## src/rtl/kwl_pkg.sv

```systemverilog
// Shared definitions for the kernel weight loader:
// config register map, CTRL bit positions and FSM states.
package kwl_pkg;

    localparam logic [4:0] REG_CTRL   = 5'd0;
    localparam logic [4:0] REG_KWORDS = 5'd1;
    localparam logic [4:0] REG_IMG_W  = 5'd2;
    localparam logic [4:0] REG_IMG_H  = 5'd3;
    localparam logic [4:0] REG_NUM_CH = 5'd4;

    localparam int CTRL_START = 0;
    localparam int CTRL_ARM   = 1;

    typedef enum logic [1:0] {
        ST_IDLE,
        ST_LOAD,
        ST_DONE,
        ST_ERR
    } state_t;

endpackage

```

## src/rtl/kwl_cfg_regs.sv

```systemverilog
// Config register file fed by the Xillybus config stream.
// Decodes START/ARM strobes and rejects oversized NUM_CH.
module kwl_cfg_regs #(
    parameter int ADDR_W = 12,
    parameter int MAX_CH = 64
) (
    input  logic              clk,
    input  logic              rst_n,
    input  logic              cfg_wren,
    input  logic [4:0]        cfg_addr,
    input  logic [31:0]       cfg_data,
    input  logic              busy,
    output logic [ADDR_W:0]   kwords,
    output logic [15:0]       img_width,
    output logic [15:0]       img_height,
    output logic [7:0]        num_ch,
    output logic              start_req,
    output logic              arm_req,
    output logic              num_ch_err
);
    import kwl_pkg::*;

    logic ctrl_wr;
    logic num_ch_wr;

    assign ctrl_wr    = cfg_wren && (cfg_addr == REG_CTRL);
    assign num_ch_wr  = cfg_wren && (cfg_addr == REG_NUM_CH);
    assign start_req  = ctrl_wr && cfg_data[CTRL_START];
    assign arm_req    = ctrl_wr && cfg_data[CTRL_ARM];
    assign num_ch_err = num_ch_wr && (cfg_data > 32'(MAX_CH));

    // Register writes; KWORDS is frozen during a load,
    // an illegal NUM_CH leaves the old value in place.
    always_ff @(posedge clk or negedge rst_n) begin
        if (!rst_n) begin
            kwords     <= '0;
            img_width  <= '0;
            img_height <= '0;
            num_ch     <= '0;
        end else if (cfg_wren) begin
            case (cfg_addr)
                REG_KWORDS: if (!busy) kwords <= cfg_data[ADDR_W:0];
                REG_IMG_W:  img_width  <= cfg_data[15:0];
                REG_IMG_H:  img_height <= cfg_data[15:0];
                REG_NUM_CH: if (!num_ch_err) num_ch <= cfg_data[7:0];
                default: ;
            endcase
        end
    end

endmodule

```

## src/rtl/kernel_weight_loader.sv

```systemverilog
// Drains the kernel FIFO into the weight RAM under a
// programmed word count and hands off to the conv pipeline.
module kernel_weight_loader #(
    parameter int ADDR_W = 12,
    parameter int MAX_CH = 64
) (
    input  logic              bus_clk,
    input  logic              bus_rst_n,
    input  logic              cfg_wren,
    input  logic [4:0]        cfg_addr,
    input  logic [31:0]       cfg_data,
    output logic              cfg_full,
    input  logic              kernel_open,
    input  logic [31:0]       kfifo_dout,
    input  logic              kfifo_empty,
    output logic              kfifo_rd_en,
    output logic              wmem_we,
    output logic [ADDR_W-1:0] wmem_addr,
    output logic [31:0]       wmem_wdata,
    output logic [15:0]       img_width,
    output logic [15:0]       img_height,
    output logic [7:0]        num_ch,
    output logic              weights_ready,
    output logic              load_error,
    output logic              busy,
    output logic              start
);
    import kwl_pkg::*;

    localparam logic [ADDR_W:0] KW_MAX  = {1'b1, {ADDR_W{1'b0}}};
    localparam logic [ADDR_W:0] CNT_ONE = {{ADDR_W{1'b0}}, 1'b1};

    state_t          state;
    state_t          state_nx;
    logic [ADDR_W:0] kwords;
    logic [ADDR_W:0] rd_cnt;
    logic [ADDR_W:0] wr_cnt;
    logic            start_req;
    logic            arm_req;
    logic            num_ch_err;
    logic            kw_legal;
    logic            rd_en;
    logic            rd_pend;
    logic            last_wr;
    logic            early_close;

    kwl_cfg_regs #(
        .ADDR_W (ADDR_W),
        .MAX_CH (MAX_CH)
    ) u_regs (
        .clk        (bus_clk),
        .rst_n      (bus_rst_n),
        .cfg_wren   (cfg_wren),
        .cfg_addr   (cfg_addr),
        .cfg_data   (cfg_data),
        .busy       (busy),
        .kwords     (kwords),
        .img_width  (img_width),
        .img_height (img_height),
        .num_ch     (num_ch),
        .start_req  (start_req),
        .arm_req    (arm_req),
        .num_ch_err (num_ch_err)
    );

    assign cfg_full      = 1'b0;
    assign kw_legal      = (kwords != '0) && (kwords <= KW_MAX);
    assign busy          = (state == ST_LOAD);
    assign weights_ready = (state == ST_DONE);
    assign kfifo_rd_en   = rd_en;

    // FIFO data is valid the cycle after rd_en, so the
    // pending flag doubles as the RAM write strobe.
    assign wmem_we    = rd_pend;
    assign wmem_addr  = wr_cnt[ADDR_W-1:0];
    assign wmem_wdata = rd_pend ? kfifo_dout : '0;
    assign last_wr    = rd_pend && (wr_cnt == kwords - CNT_ONE);

    // State register.
    always_ff @(posedge bus_clk or negedge bus_rst_n) begin
        if (!bus_rst_n) state <= ST_IDLE;
        else            state <= state_nx;
    end

    // Next state and read enable; ARM overrides everything.
    always_comb begin
        state_nx    = state;
        rd_en       = 1'b0;
        early_close = 1'b0;
        case (state)
            ST_LOAD: begin
                rd_en = kernel_open && !kfifo_empty
                        && (rd_cnt < kwords);
                early_close = !kernel_open && (rd_cnt < kwords);
                if (last_wr)          state_nx = ST_DONE;
                else if (early_close) state_nx = ST_ERR;
            end
            default: ;
        endcase
        if (arm_req) state_nx = kw_legal ? ST_LOAD : ST_IDLE;
    end

    // Read/write counters; ARM drops any word read this
    // cycle so a restart begins from a clean address 0.
    always_ff @(posedge bus_clk or negedge bus_rst_n) begin
        if (!bus_rst_n) begin
            rd_cnt  <= '0;
            wr_cnt  <= '0;
            rd_pend <= 1'b0;
        end else if (arm_req) begin
            rd_cnt  <= '0;
            wr_cnt  <= '0;
            rd_pend <= 1'b0;
        end else begin
            rd_pend <= rd_en;
            if (rd_en)   rd_cnt <= rd_cnt + CNT_ONE;
            if (rd_pend) wr_cnt <= wr_cnt + CNT_ONE;
        end
    end

    // Sticky error: set by bad ARM, bad NUM_CH or early
    // close; a legal ARM clears it.
    always_ff @(posedge bus_clk or negedge bus_rst_n) begin
        if (!bus_rst_n) begin
            load_error <= 1'b0;
        end else if (arm_req) begin
            load_error <= !kw_legal;
        end else if (num_ch_err || (state_nx == ST_ERR)) begin
            load_error <= 1'b1;
        end
    end

    // Start pulse only from a completed load; ARM wins.
    always_ff @(posedge bus_clk or negedge bus_rst_n) begin
        if (!bus_rst_n) start <= 1'b0;
        else start <= start_req && !arm_req && weights_ready;
    end

endmodule

```

## config.mk

```make
export PLATFORM = asap7
export DESIGN_NAME = kernel_weight_loader
export DESIGN_NICKNAME = d
export VERILOG_FILES = /design/src/rtl/kwl_pkg.sv /design/src/rtl/kwl_cfg_regs.sv /design/src/rtl/kernel_weight_loader.sv
export SDC_FILE = /design/constraint.sdc
export NUM_CORES = 1
export LEC_CHECK = 0
export BUFFER_PORTS_ARGS = -buffer_cell BUFx4_ASAP7_75t_R
export CORE_MARGIN = 1.2
export CORE_UTILIZATION = 30
export CORNER = TC
export CTS_CLUSTER_DIAMETER = 40
export CTS_CLUSTER_SIZE = 20
export DETAILED_ROUTE_END_ITERATION = 16
export PLACE_DENSITY = 0.64
export SKIP_CTS_REPAIR_TIMING = 1
export SLEW_MARGIN = 20
export SYNTH_ARGS = -nofsm -noshare
export SYNTH_HDL_FRONTEND = slang
export SYNTH_SLANG_ARGS = --single-unit
```

## constraint.sdc

```tcl
# times in ps, capacitances in fF
create_clock -name bus_clk -period 490 [get_ports bus_clk]
set_input_delay 24.5 -clock bus_clk [delete_from_list [all_inputs] [get_ports bus_clk]]
set_output_delay 24.5 -clock bus_clk [all_outputs]
set_load 1 [all_outputs]
```

; After elaboration in Yosys (flattened, before gate mapping)
; Index checks and enable logic that the tools add are counted.
[totals]
ff_bits = 84
input_bits = 74
output_inout_bits = 91
wordCells = 66
[op_classes]
addsub = 3
order_cmp = 3
n_eq_ne = 8
muxes = 14
bitwise = 2
reduce_logical = 26
[op_table]
columns = op, n
row1 = 13-bit 2-to-1 mux, 4
row2 = "32-bit by 7-bit greater-than comparator with 1-bit output, second input constant", 1
row3 = 32-bit 2-to-1 mux, 1
row4 = "13-bit by 1-bit adder with 13-bit output, second input constant", 2
row5 = 13-bit == test, 1
row6 = "13-bit less-or-equal comparator, second input constant", 1
row7 = 13-bit < comparator, 1
row8 = 13-bit nonzero test, 1
row9 = "13-bit by 1-bit subtractor with 13-bit output, second input constant", 1
row10 = 1-bit logical AND, 12
row11 = "5-bit by 2-bit == test with 1-bit output, second input constant", 2
row12 = 2-bit 2-to-1 mux, 4
row13 = 3-bit AND reduction, 2
row14 = 2-bit nonzero test, 3
row15 = "5-bit by 1-bit == test with 1-bit output, second input constant", 1
row16 = "5-bit by 3-bit == test with 1-bit output, second input constant", 1
row17 = 5-bit logical NOT, 1
row18 = 1-bit 2-to-1 mux, 5
row19 = "2-bit == test, second input constant", 2
row20 = 1-bit logical NOT, 4
row21 = 2-bit AND reduction, 2
row22 = "2-bit by 1-bit == test with 1-bit output, second input constant", 1
row23 = 1-bit inverter, 2
row24 = 1-bit logical OR, 1

; Longest topological paths before layout
; Gate-level depths: netlist of run 1.
[logic_depth]
depth_word = 10
ltp_mapped = 10
mapped_depth_nobuf = 8

; Cells and area by module
; Synthesis of run 1 repeated with hierarchy kept, for this count alone.
[hier_totals]
cells_unflattened = 567
area_unflattened_um2 = 75.029
[by_module_without_submodules]
columns = mod, n_inst, cells_per_inst, area_each_um2, seq_area_each_um2
row1 = kernel_weight_loader, 1, 315, 39.060, 11.751
row2 = kwl_cfg_regs, 1, 252, 35.969, 20.091

; Least setup slack after synthesis of run 1
; Ideal clock, no wire load.
[synth_path]
path_kind = reg2reg
start = register wr_cnt[2]
end = register wr_cnt[12]
t_arrival_ps = 323.7
t_required_ps = 470.1
slack_ps = 146.4
path_stages_with_launch = 8
n_path_buf = 0
synth_period_minus_slack_ps = 343.6
cell_sequence = DFFASRHQNx1 OR5x1 OR3x1 OR3x1 OR3x1 OR2x2 OAI21x1 AND3x2
[synth_between]
elab_chain_cells = 3
[synth_rtl]
columns = item, line
row1 = start: declaration, kernel_weight_loader.sv:37  ; logic [ADDR_W:0] wr_cnt;
row2 = start signal: assignment, kernel_weight_loader.sv:117  ; if (rd_pend) wr_cnt <= wr_cnt + CNT_ONE;
row3 = 13-bit by 1-bit adder with 13-bit output, kernel_weight_loader.sv:117
row4 = 13-bit 2-to-1 mux, kernel_weight_loader.sv:117
row5 = 13-bit 2-to-1 mux, kernel_weight_loader.sv:110  ; end else if (arm_req) begin
; Every way passes these cells. The select of a mux whose other input is x is not followed.
; A chain may end at the register's enable or synchronous reset.

; Worst setup path in the final report of run 1
[layout_path]
start = register rd_cnt[8]
end = output kfifo_rd_en
[layout_between]
elab_chain_cells = 3
[layout_rtl]
columns = item, line
row1 = start: declaration, kernel_weight_loader.sv:36  ; logic [ADDR_W:0] rd_cnt;
row2 = start signal: assignment, kernel_weight_loader.sv:116  ; if (rd_en) rd_cnt <= rd_cnt + CNT_ONE;
row3 = 13-bit < comparator, kernel_weight_loader.sv:93  ; && (rd_cnt < kwords);
row4 = 1-bit logical AND, kernel_weight_loader.sv:93
row5 = 1-bit 2-to-1 mux, kernel_weight_loader.sv:90  ; case (state)
row6 = end: declaration, kernel_weight_loader.sv:16  ; output logic kfifo_rd_en,
; Every way passes these cells.

==> impl_metrics.ini, run 1 <==
[detailed_routing]
avgViaCountPerCell = 6.20
wl_m2_um = 703
drt_first_iter_violations = 100
vias = 5644
firstDrtPassIters = 4
drt-total-wl_mm = 1.75
drc = 0
ant_nets = 0
m3_length_um = 789
wl_m4_um = 171
wl_per_cell_um = 1.92

[critical_path]
cp-start-kind = flop
arrival_ps = 393
path_class = flop to output pin
endpoint_kind = output pin
cp.required_ps = 466
crit_fanout = 17

[run_status]
status = completed

[yosys]
postSynthAreaPerCell_um2 = 0.135
synth_xor_area_frac = 0.0532
synth_warnings = 1
ys.flop_type = DFFASRHQNx1
netlist.area_leader.share = 0.439
seq_area_frac_synth = 0.439
yosys.area_share.adder = 0
synth_cell_types = 39
synth_seq_cells = 84
synthTopCellsByCount = 84 x DFFASRHQNx1, 84 x INVx1, 48 x NAND2x1
synth_comb_area_leader = simple AND/OR/NAND/NOR gates
netlist_area_um2 = 72.6
post-synth-top-area-cell = DFFASRHQNx1
synth_cells = 539
ys_top_cells_by_area = DFFASRHQNx1 44%, NAND2x1 5.8%, INVx1 5.1%, OA21x2 5.1%, AND2x2 4.9%
synthArstFlopShare = 1.00
synth-simple-area-share = 0.252
synth_compound_area_frac = 0.164

[sta]
setup_viol = 0
period_needed_ps = 417
skew_ps = 3.97
slew_violations = 0
setup_tns_ps = 0
rsz0062_at_grt = no
slew_headroom = 0.411
timing.final.crit_share = 0.851
worst_pin_slew_ps = 188
finalHoldViolations = 0
max_freq_ghz = 2.40

[floorplanning]
dieArea_um2 = 322
core_um2 = 239
die_w_um = 18.0
rows = 57
boundaryPins = 165
initial_core_util = 0.304
dieHeight_um = 18.0

[pwr]
p_comb_frac = 0.335
powerDensity_nw_per_um2 = 5880
p_int_mw = 0.385
p_switching_mw = 0.191
p_sw_frac = 0.332
power.total_mw = 0.576
vdd_drop_max_uv = 1800
seqPwrFrac = 0.432
clkPwrFrac = 0.233
p_leak_nw = 82.7

[cts]
numCtsBuffers = 9
clk_path_buf_depth = 2
clock-root-buffer = BUFx4
cts_sinks = 84
cts_tree = built
clk_pin_slew_ps = 27
h-tree-depth = 3
clock_latency_ps = 65

[place]
io_buffer_count = 163
placed_cell_area_um2 = 93.8
gp_congestion = 0.551
hpwl_mm = 1.35

[grt]
grtUsageTotal = 0.0646
grt-ovfl-total = 0
grt_max_degree = 66
grt_first_pass_wirelength_mm = 2.67
first_global_vias = 5088

[finish]
final-seq-area_um2 = 31.8
n_antenna_cell = 0
design_area_um2 = 98.0
multi_input_area_um2 = 34.1
area_growth_pct = 35.0
fillers = 1190
nets = 866
layout-drive-gt1-share = 0.420

[min_path]
min_path_type = primary input to flop

[job]
cap_viol_max_count = 0
## kinds of logic after synthesis
logic type | count (synthesis)
compound gates | 108
xor+xnor | 24
buf+inv | 122
flops | 84
other cells | 2
simple gates | 199
## sequential cells by signal, summed over array words and instances, names as in the netlist, 2 cells and up
register and cells:
state 2, rd_cnt 13, u_regs.img_width 16, wr_cnt 13, u_regs.num_ch 8, u_regs.kwords 13, u_regs.img_height 16
## cells in the final DEF (no fill, tap or decap), drive strengths merged, types with 2 or more instances in the layout
cell type  synthesis  final
OR4                7      7
TIEHI              1     84
OR5                5      5
AND4               6      6
XNOR2             13     13
AOI21              6      6
AO22               8      8
OR2                7      7
AND3              22     22
AND5               8      8
OR3               17     17
AOI211             3      3
DFFASRHQN         84     84
NOR2              34     34
BUF               37    207
AO211              2      2
OA211              8      8
XOR2              11     11
OA21              36     36
NOR3               3      3
AO21              34     34
NAND2             48     48
AO32               2      2
OAI21              3      3
AND2              41     41
INV               85     89
## metrics by stage
stage / instances / util / hold slack (ps) / worst slack, ps
after detailed placement: 867 / 0.393 / 60.7 / 127
after global placement: 867 / 0.393 / 59.9 / 130
after floorplan: 622 / - / 3.34 / 146
after global routing: 911 / 0.411 / 0.0331 / 55.7
after CTS: 883 / 0.402 / -17.3 / 72.5
final: 911 / 0.411 / 3.62 / 73.0
## power groups by stage
stage	sequential (mW)	clock (mW)	combinational (mW)
finish	0.249	0.134	0.193
CTS	0.249	0.137	0.191
detailed placement	0.254	0	0.190
global route	0.252	0.143	0.203
floorplan	0.239	0	0.144
global placement	0.254	0	0.190
## final timing paths
check | cells after the start | end | slack [ps] | startpoint
min in group asynchronous | 3 | wr_cnt[10] | 11 | bus_rst_n
max | 7 | kfifo_rd_en | 73 | rd_cnt[8]
min reg2reg | 1 | u_regs.num_ch[7] | 59 | u_regs.num_ch[7]
max reg2reg | 7 | wr_cnt[12] | 123 | wr_cnt[2]
max in group asynchronous | 4 | u_regs.img_width[4] | 355 | bus_rst_n
min | 3 | u_regs.kwords[9] | 4 | cfg_data[9]
## worst max-delay path, stage by stage, from the launching register on
cell and delay [ps]:
DFFASRHQNx1 83, INVx1 31, OA222x2 38, AO22x1 23
AO31x2 29, AO211x2 41, INVx2 37, BUFx4 42
## cell type report
class,count,area share
well taps,114,0.0339
clock inverters,5,0.00714
flip-flops and latches,84,0.325
multi-input cells,331,0.348
repair buffers,196,0.197
inverters,85,0.0381
tie cells,85,0.0379
clock buffers,11,0.0135
## routing by layer
layer	global-route usage	vias up	part of all wire
M7	0	-	0
M6	0	0	0
M5	0.0262	0	0.049
M4	0.0203	80	0.098
M3	0.123	349	0.45
M2	0.148	3048	0.40
M1	-	2167	-
Note: power is estimated with default switching activity, not from simulation.
==> run 2, diff against run 1 <==
--- a/config.mk
+++ b/config.mk
@@ -17,4 +17,6 @@
 export SLEW_MARGIN = 20
 export SYNTH_ARGS = -nofsm -noshare
 export SYNTH_HDL_FRONTEND = slang
+export SYNTH_HIERARCHICAL = 1
+export SYNTH_MINIMUM_KEEP_SIZE = 0
 export SYNTH_SLANG_ARGS = --single-unit
==> impl_metrics.ini, run 2 <==
[place]
gp_congestion = 0.536
io_buffer_count = 163
hpwl_mm = 1.36

[critical_path]
crit_fanout = 23
path_buf_inv = 3
max_stage_delay_ps = 68
cp.required_ps = 466
cp-start-kind = flop
cp_slowest_cell = DFFASRHQNx1
arrival_ps = 402
path_class = flop to output pin
cp_cell_sequence = INVx1, XNOR2x2, OR5x1, OR4x1, AND3x1, BUFx3, BUFx4
endpoint_kind = output pin
crit_family = buffers and inverters

[grt]
grtUsageTotal = 0.0639
grt_max_degree = 85
m2_usage = 0.146
grt-ovfl-total = 0
grt_util_m4 = 0.0401
grtUsagem3 = 0.113
grt_first_pass_wirelength_mm = 2.70
first_global_vias = 5173
grt_busiest_layer = M2

[floorplanning]
die_w_um = 18.2
boundaryPins = 165
initial_core_util = 0.304
dieArea_um2 = 332
rows = 58
dieHeight_um = 18.2
core_um2 = 247

[yosys]
synth_cells = 567
synth_warnings = 33
synth.most_common_cell = INVx1
synth_cell_types = 42
postSynthAreaPerCell_um2 = 0.132
post-synth-top-area-cell = DFFASRHQNx1
synth_seq_cells = 84
ys_top_cells_by_area = DFFASRHQNx1 42%, NAND2x1 6.1%, AND2x2 5.6%, OA21x2 5.4%, INVx1 5.4%
synthArstFlopShare = 1.00
netlist.area_leader.share = 0.424
netlist_area_um2 = 75.0
ys.flop_type = DFFASRHQNx1
synthTopCellsByCount = 93 x INVx1, 84 x DFFASRHQNx1, 52 x NAND2x1
seq_area_frac_synth = 0.424

[pwr]
vdd_drop_max_uv = 1960
powerDensity_nw_per_um2 = 5480
p_leak_nw = 84.8

[sta]
skew_ps = 5.36
slew_headroom = 0.277
worst_pin_slew_ps = 231
slew_violations = 0
setup_viol = 0
max_freq_ghz = 2.34
timing.final.crit_share = 0.871
rsz0062_at_grt = no
period_needed_ps = 427
setup_tns_ps = 0
finalHoldViolations = 0

[finish]
mostFrequentLayoutCells = 172 x BUFx4, 93 x INVx1, 84 x DFFASRHQNx1, 84 x TIEHIx1, 52 x NAND2x1
fillers = 1238
area_growth_pct = 32.9
biggestRegsByFlops = u_regs/img_height x16, u_regs/img_width x16
n_antenna_cell = 0
layout-drive-gt1-share = 0.431
nets = 891
fin_util = 0.404
final_common_cell = BUFx4

[detailed_routing]
wl_m4_um = 245
vias = 5821
m3_length_um = 783
firstDrtPassIters = 3
drt-total-wl_mm = 1.79
wl_per_cell_um = 1.91
wl_m2_um = 699
ant_nets = 0
drt_first_iter_violations = 178
drc = 0
avgViaCountPerCell = 6.21

[cts]
clk_pin_slew_ps = 28
numCtsBuffers = 9
clock-root-buffer = BUFx4
h-tree-depth = 3
cts_tree = built
clock_latency_ps = 67
cts_sinks = 84
clk_path_buf_depth = 2

[job]
cap_viol_max_count = 0

[min_path]
min_path_type = primary input to async pin

[run_status]
status = completed
-- run 2: cell count changes after synthesis, sizes merged, moves of 5 or more --
cell,before,now
AND2,41,48
AND3,22,30
AND5,8,3
AO21,34,29
AO22,8,2
AOI21,6,1
INV,85,93
OR4,7,18
-- run 2: worst paths after layout --
kind,from,endpoint,slack (ps),depth (start not counted)
hold reg to reg,u_regs/num_ch[7],u_regs/num_ch[7],68,2
max in group asynchronous,bus_rst_n,rd_cnt[4],421,2
min in group bus_clk,cfg_data[13],u_regs/img_width[13],4,3
setup reg to reg,u_regs/kwords[11],rd_cnt[9],121,8
setup / recovery,u_regs/kwords[11],kfifo_rd_en,63,7
hold / removal,bus_rst_n,u_regs/img_height[10],4,2
-- run 2: through the flow --
step,cells,hold WS [ps],power (mW),instance area (µm²),setup slack [ps]
2_1_floorplan,649,3.34,0.355,78.6,147
3_3_place_gp,894,58.7,0.421,95.8,135
3_5_place_dp,894,59.0,0.421,95.8,127
4_1_cts,909,-19.2,0.546,97.7,67.0
5_1_grt,937,-0.0374,0.567,99.7,46.5
6_report,937,3.95,0.546,99.7,63.2
-- run 2: final cells by class --
cell class	count	area, µm²	area share
Tie cell	85	3.72	0.0373
Tap cell	116	3.38	0.0339
Sequential cell	84	31.8	0.319
Timing Repair Buffer	196	19.1	0.192
Clock buffer	11	1.27	0.0127
Clock inverter	4	0.598	0.00600
Inverter	93	4.07	0.0408
Multi-Input combinational cell	348	35.7	0.358
-- run 2: logic make-up after synthesis --
kind of cell / synth area share
buffers and inverters: 0.0979
AOI/OAI and AO/OA: 0.139
adders and majority gates: 0.00175
xor gates and xnor gates: 0.0542
DFF: 0.424
and+or+nand+nor: 0.281
other: 0.00175
-- run 2: power breakdown --
part	internal (mW)	total (mW)	switching [mW]
combinational	0.113	0.190	0.0773
clock	0.0517	0.126	0.0745
sequential	0.202	0.230	0.0279
total	0.367	0.546	0.180
-- run 2: worst reg2reg max path: stages (launching register included) --
cell	delay (ps)
DFFASRHQNx1	68
INVx1	34
XNOR2x2	42
OR5x1	48
OR4x1	38
AND3x1	18
BUFx3	34
NAND2x1	37
OA211x2	31
-- run 2: layer usage --
layer / share of wire / vias up
M1: - / 2230
M2: 0.39 / 3163
M3: 0.44 / 354
M4: 0.14 / 74
M5: 0.036 / 0
M6: 0 / 0
M7: 0 / -
==> run 3, diff against run 2 <==
==> constraint.sdc (replaced) <==
# times in ps, capacitances in fF
create_clock -name bus_clk -period 490 [get_ports bus_clk]
set_input_delay 24.5 -clock bus_clk [delete_from_list [all_inputs] [get_ports bus_clk]]
set_output_delay 24.5 -clock bus_clk [all_outputs]
set_load 0.5 [all_outputs]
==> impl_metrics.ini, run 3 (synthesis gave the netlist of run 2 again) <==
[pwr]
p_leak_nw = 84.8
p_sw_frac = 0.322
clkPwrFrac = 0.237
powerDensity_nw_per_um2 = 5470
p_int_mw = 0.369
p_comb_frac = 0.341
p_switching_mw = 0.175
vdd_drop_max_uv = 1400
seqPwrFrac = 0.423

[job]
cap_viol_max_count = 0

[finish]
finalNonFillerCells = 937
fillers = 1243
mostFrequentLayoutCells = 172 x BUFx4, 93 x INVx1, 84 x DFFASRHQNx1, 84 x TIEHIx1, 52 x NAND2x1
biggestRegsByFlops = u_regs/img_height x16, u_regs/img_width x16
fin_util = 0.404
layout-drive-gt1-share = 0.431
final_common_cell = BUFx4
area_growth_pct = 32.9
n_antenna_cell = 0
nets = 890

[detailed_routing]
wl_m2_um = 709
m3_length_um = 769
vias = 5866
avgViaCountPerCell = 6.26
drt-total-wl_mm = 1.78
firstDrtPassIters = 2
wl_per_cell_um = 1.90
drt_first_iter_violations = 125
wl_m4_um = 235
drc = 0
ant_nets = 0

[sta]
worst_pin_slew_ps = 254
rsz0062_at_grt = no
slew_violations = 0
fin_ws_ps = 64.2
setup_tns_ps = 0
slew_headroom = 0.206
setup_viol = 0
timing.final.crit_share = 0.869
period_needed_ps = 426
hold_slack_ps = -0.364
finalHoldViolations = 1
max_freq_ghz = 2.35
skew_ps = 4.67

[grt]
grtUsagem3 = 0.112
grt-ovfl-total = 0
m2_usage = 0.149
grt_util_m4 = 0.0392
grtUsageTotal = 0.0640
grt_busiest_layer = M2
first_global_vias = 5206
grt_max_degree = 85
grt_first_pass_wirelength_mm = 2.72

[floorplanning]
die_w_um = 18.2
initial_core_util = 0.304
rows = 58
dieArea_um2 = 332
dieHeight_um = 18.2
core_um2 = 247
boundaryPins = 165

[critical_path]
cp-start-kind = flop
crit_fanout = 23
endpoint_kind = output pin
path_class = flop to output pin
arrival_ps = 401
cp.required_ps = 466
r2r-start = u_regs/kwords[5]
r2r_slack_ps = 120
critPathLaunch = u_regs/kwords[5]

[cts]
h-tree-depth = 3
cts_sinks = 84
clk_pin_slew_ps = 27
clock-root-buffer = BUFx4
cts_tree = built
clk_path_buf_depth = 2
clock_latency_ps = 66
numCtsBuffers = 9

[place]
io_buffer_count = 163
hpwl_mm = 1.36
gp_congestion = 0.535
dp_cells = 894
pre_cts_slack_ps = 128

[run_status]
status = complete, but fails checks
violations = hold timing

[min_path]
min_path_type = primary input to async pin
-- run 3: final cells by class --
cell class	instances	area (µm²)	area share
Sequential cell	84	31.8	0.319
Timing Repair Buffer	195	19.0	0.191
Clock inverter	4	0.569	0.00570
Inverter	93	4.07	0.0408
Multi-Input combinational cell	348	35.7	0.358
Clock buffer	12	1.37	0.0137
Tap cell	116	3.38	0.0339
Tie cell	85	3.72	0.0373
-- run 3: final timing paths --
| check | endpoint | depth (start not counted) |
|---|---|---|
| max in group asynchronous | wr_cnt[1] | 2 |
| hold reg to reg | u_regs/num_ch[7] | 2 |
| min in group bus_clk | u_regs/img_height[6] | 3 |
| setup reg to reg | rd_cnt[9] | 8 |
| setup / recovery | kfifo_rd_en | 7 |
| hold / removal | u_regs/img_height[10] | 2 |
-- run 3: power by group through the flow --
stage / clock network [mW] / registers (mW) / logic (mW)
6_report: 0.129 / 0.230 / 0.186
3_3_place_gp: 0 / 0.236 / 0.182
5_1_grt: 0.138 / 0.232 / 0.196
2_1_floorplan: 0 / 0.230 / 0.122
4_1_cts: 0.132 / 0.230 / 0.183
3_5_place_dp: 0 / 0.235 / 0.183
-- run 3: layer usage --
| metal | part of all wire | up-vias |
|---|---|---|
| M1 | - | 2233 |
| M5 | 0.038 | 0 |
| M6 | 0 | 0 |
| M7 | 0 | - |
| M3 | 0.43 | 367 |
| M4 | 0.13 | 74 |
| M2 | 0.40 | 3192 |
-- run 3: through the flow --
| step | cell area, µm² | power [mW] | hold slack, ps |
|---|---|---|---|
| after CTS | 97.7 | 0.545 | -19.3 |
| final | 99.7 | 0.545 | -0.364 |
| after floorplan | 78.6 | 0.351 | 3.34 |
| after global routing | 99.7 | 0.566 | 0.621 |
| after global placement | 95.8 | 0.417 | 58.7 |
| after detailed placement | 95.8 | 0.418 | 59.4 |
-- run 3: critical path, cell delays in order (launching register included) --
cell         delay (ps)
DFFASRHQNx1          68
INVx1                35
XNOR2x2              42
OR5x1                46
OR4x1                41
AND3x1               18
BUFx3                33
BUFx4                43
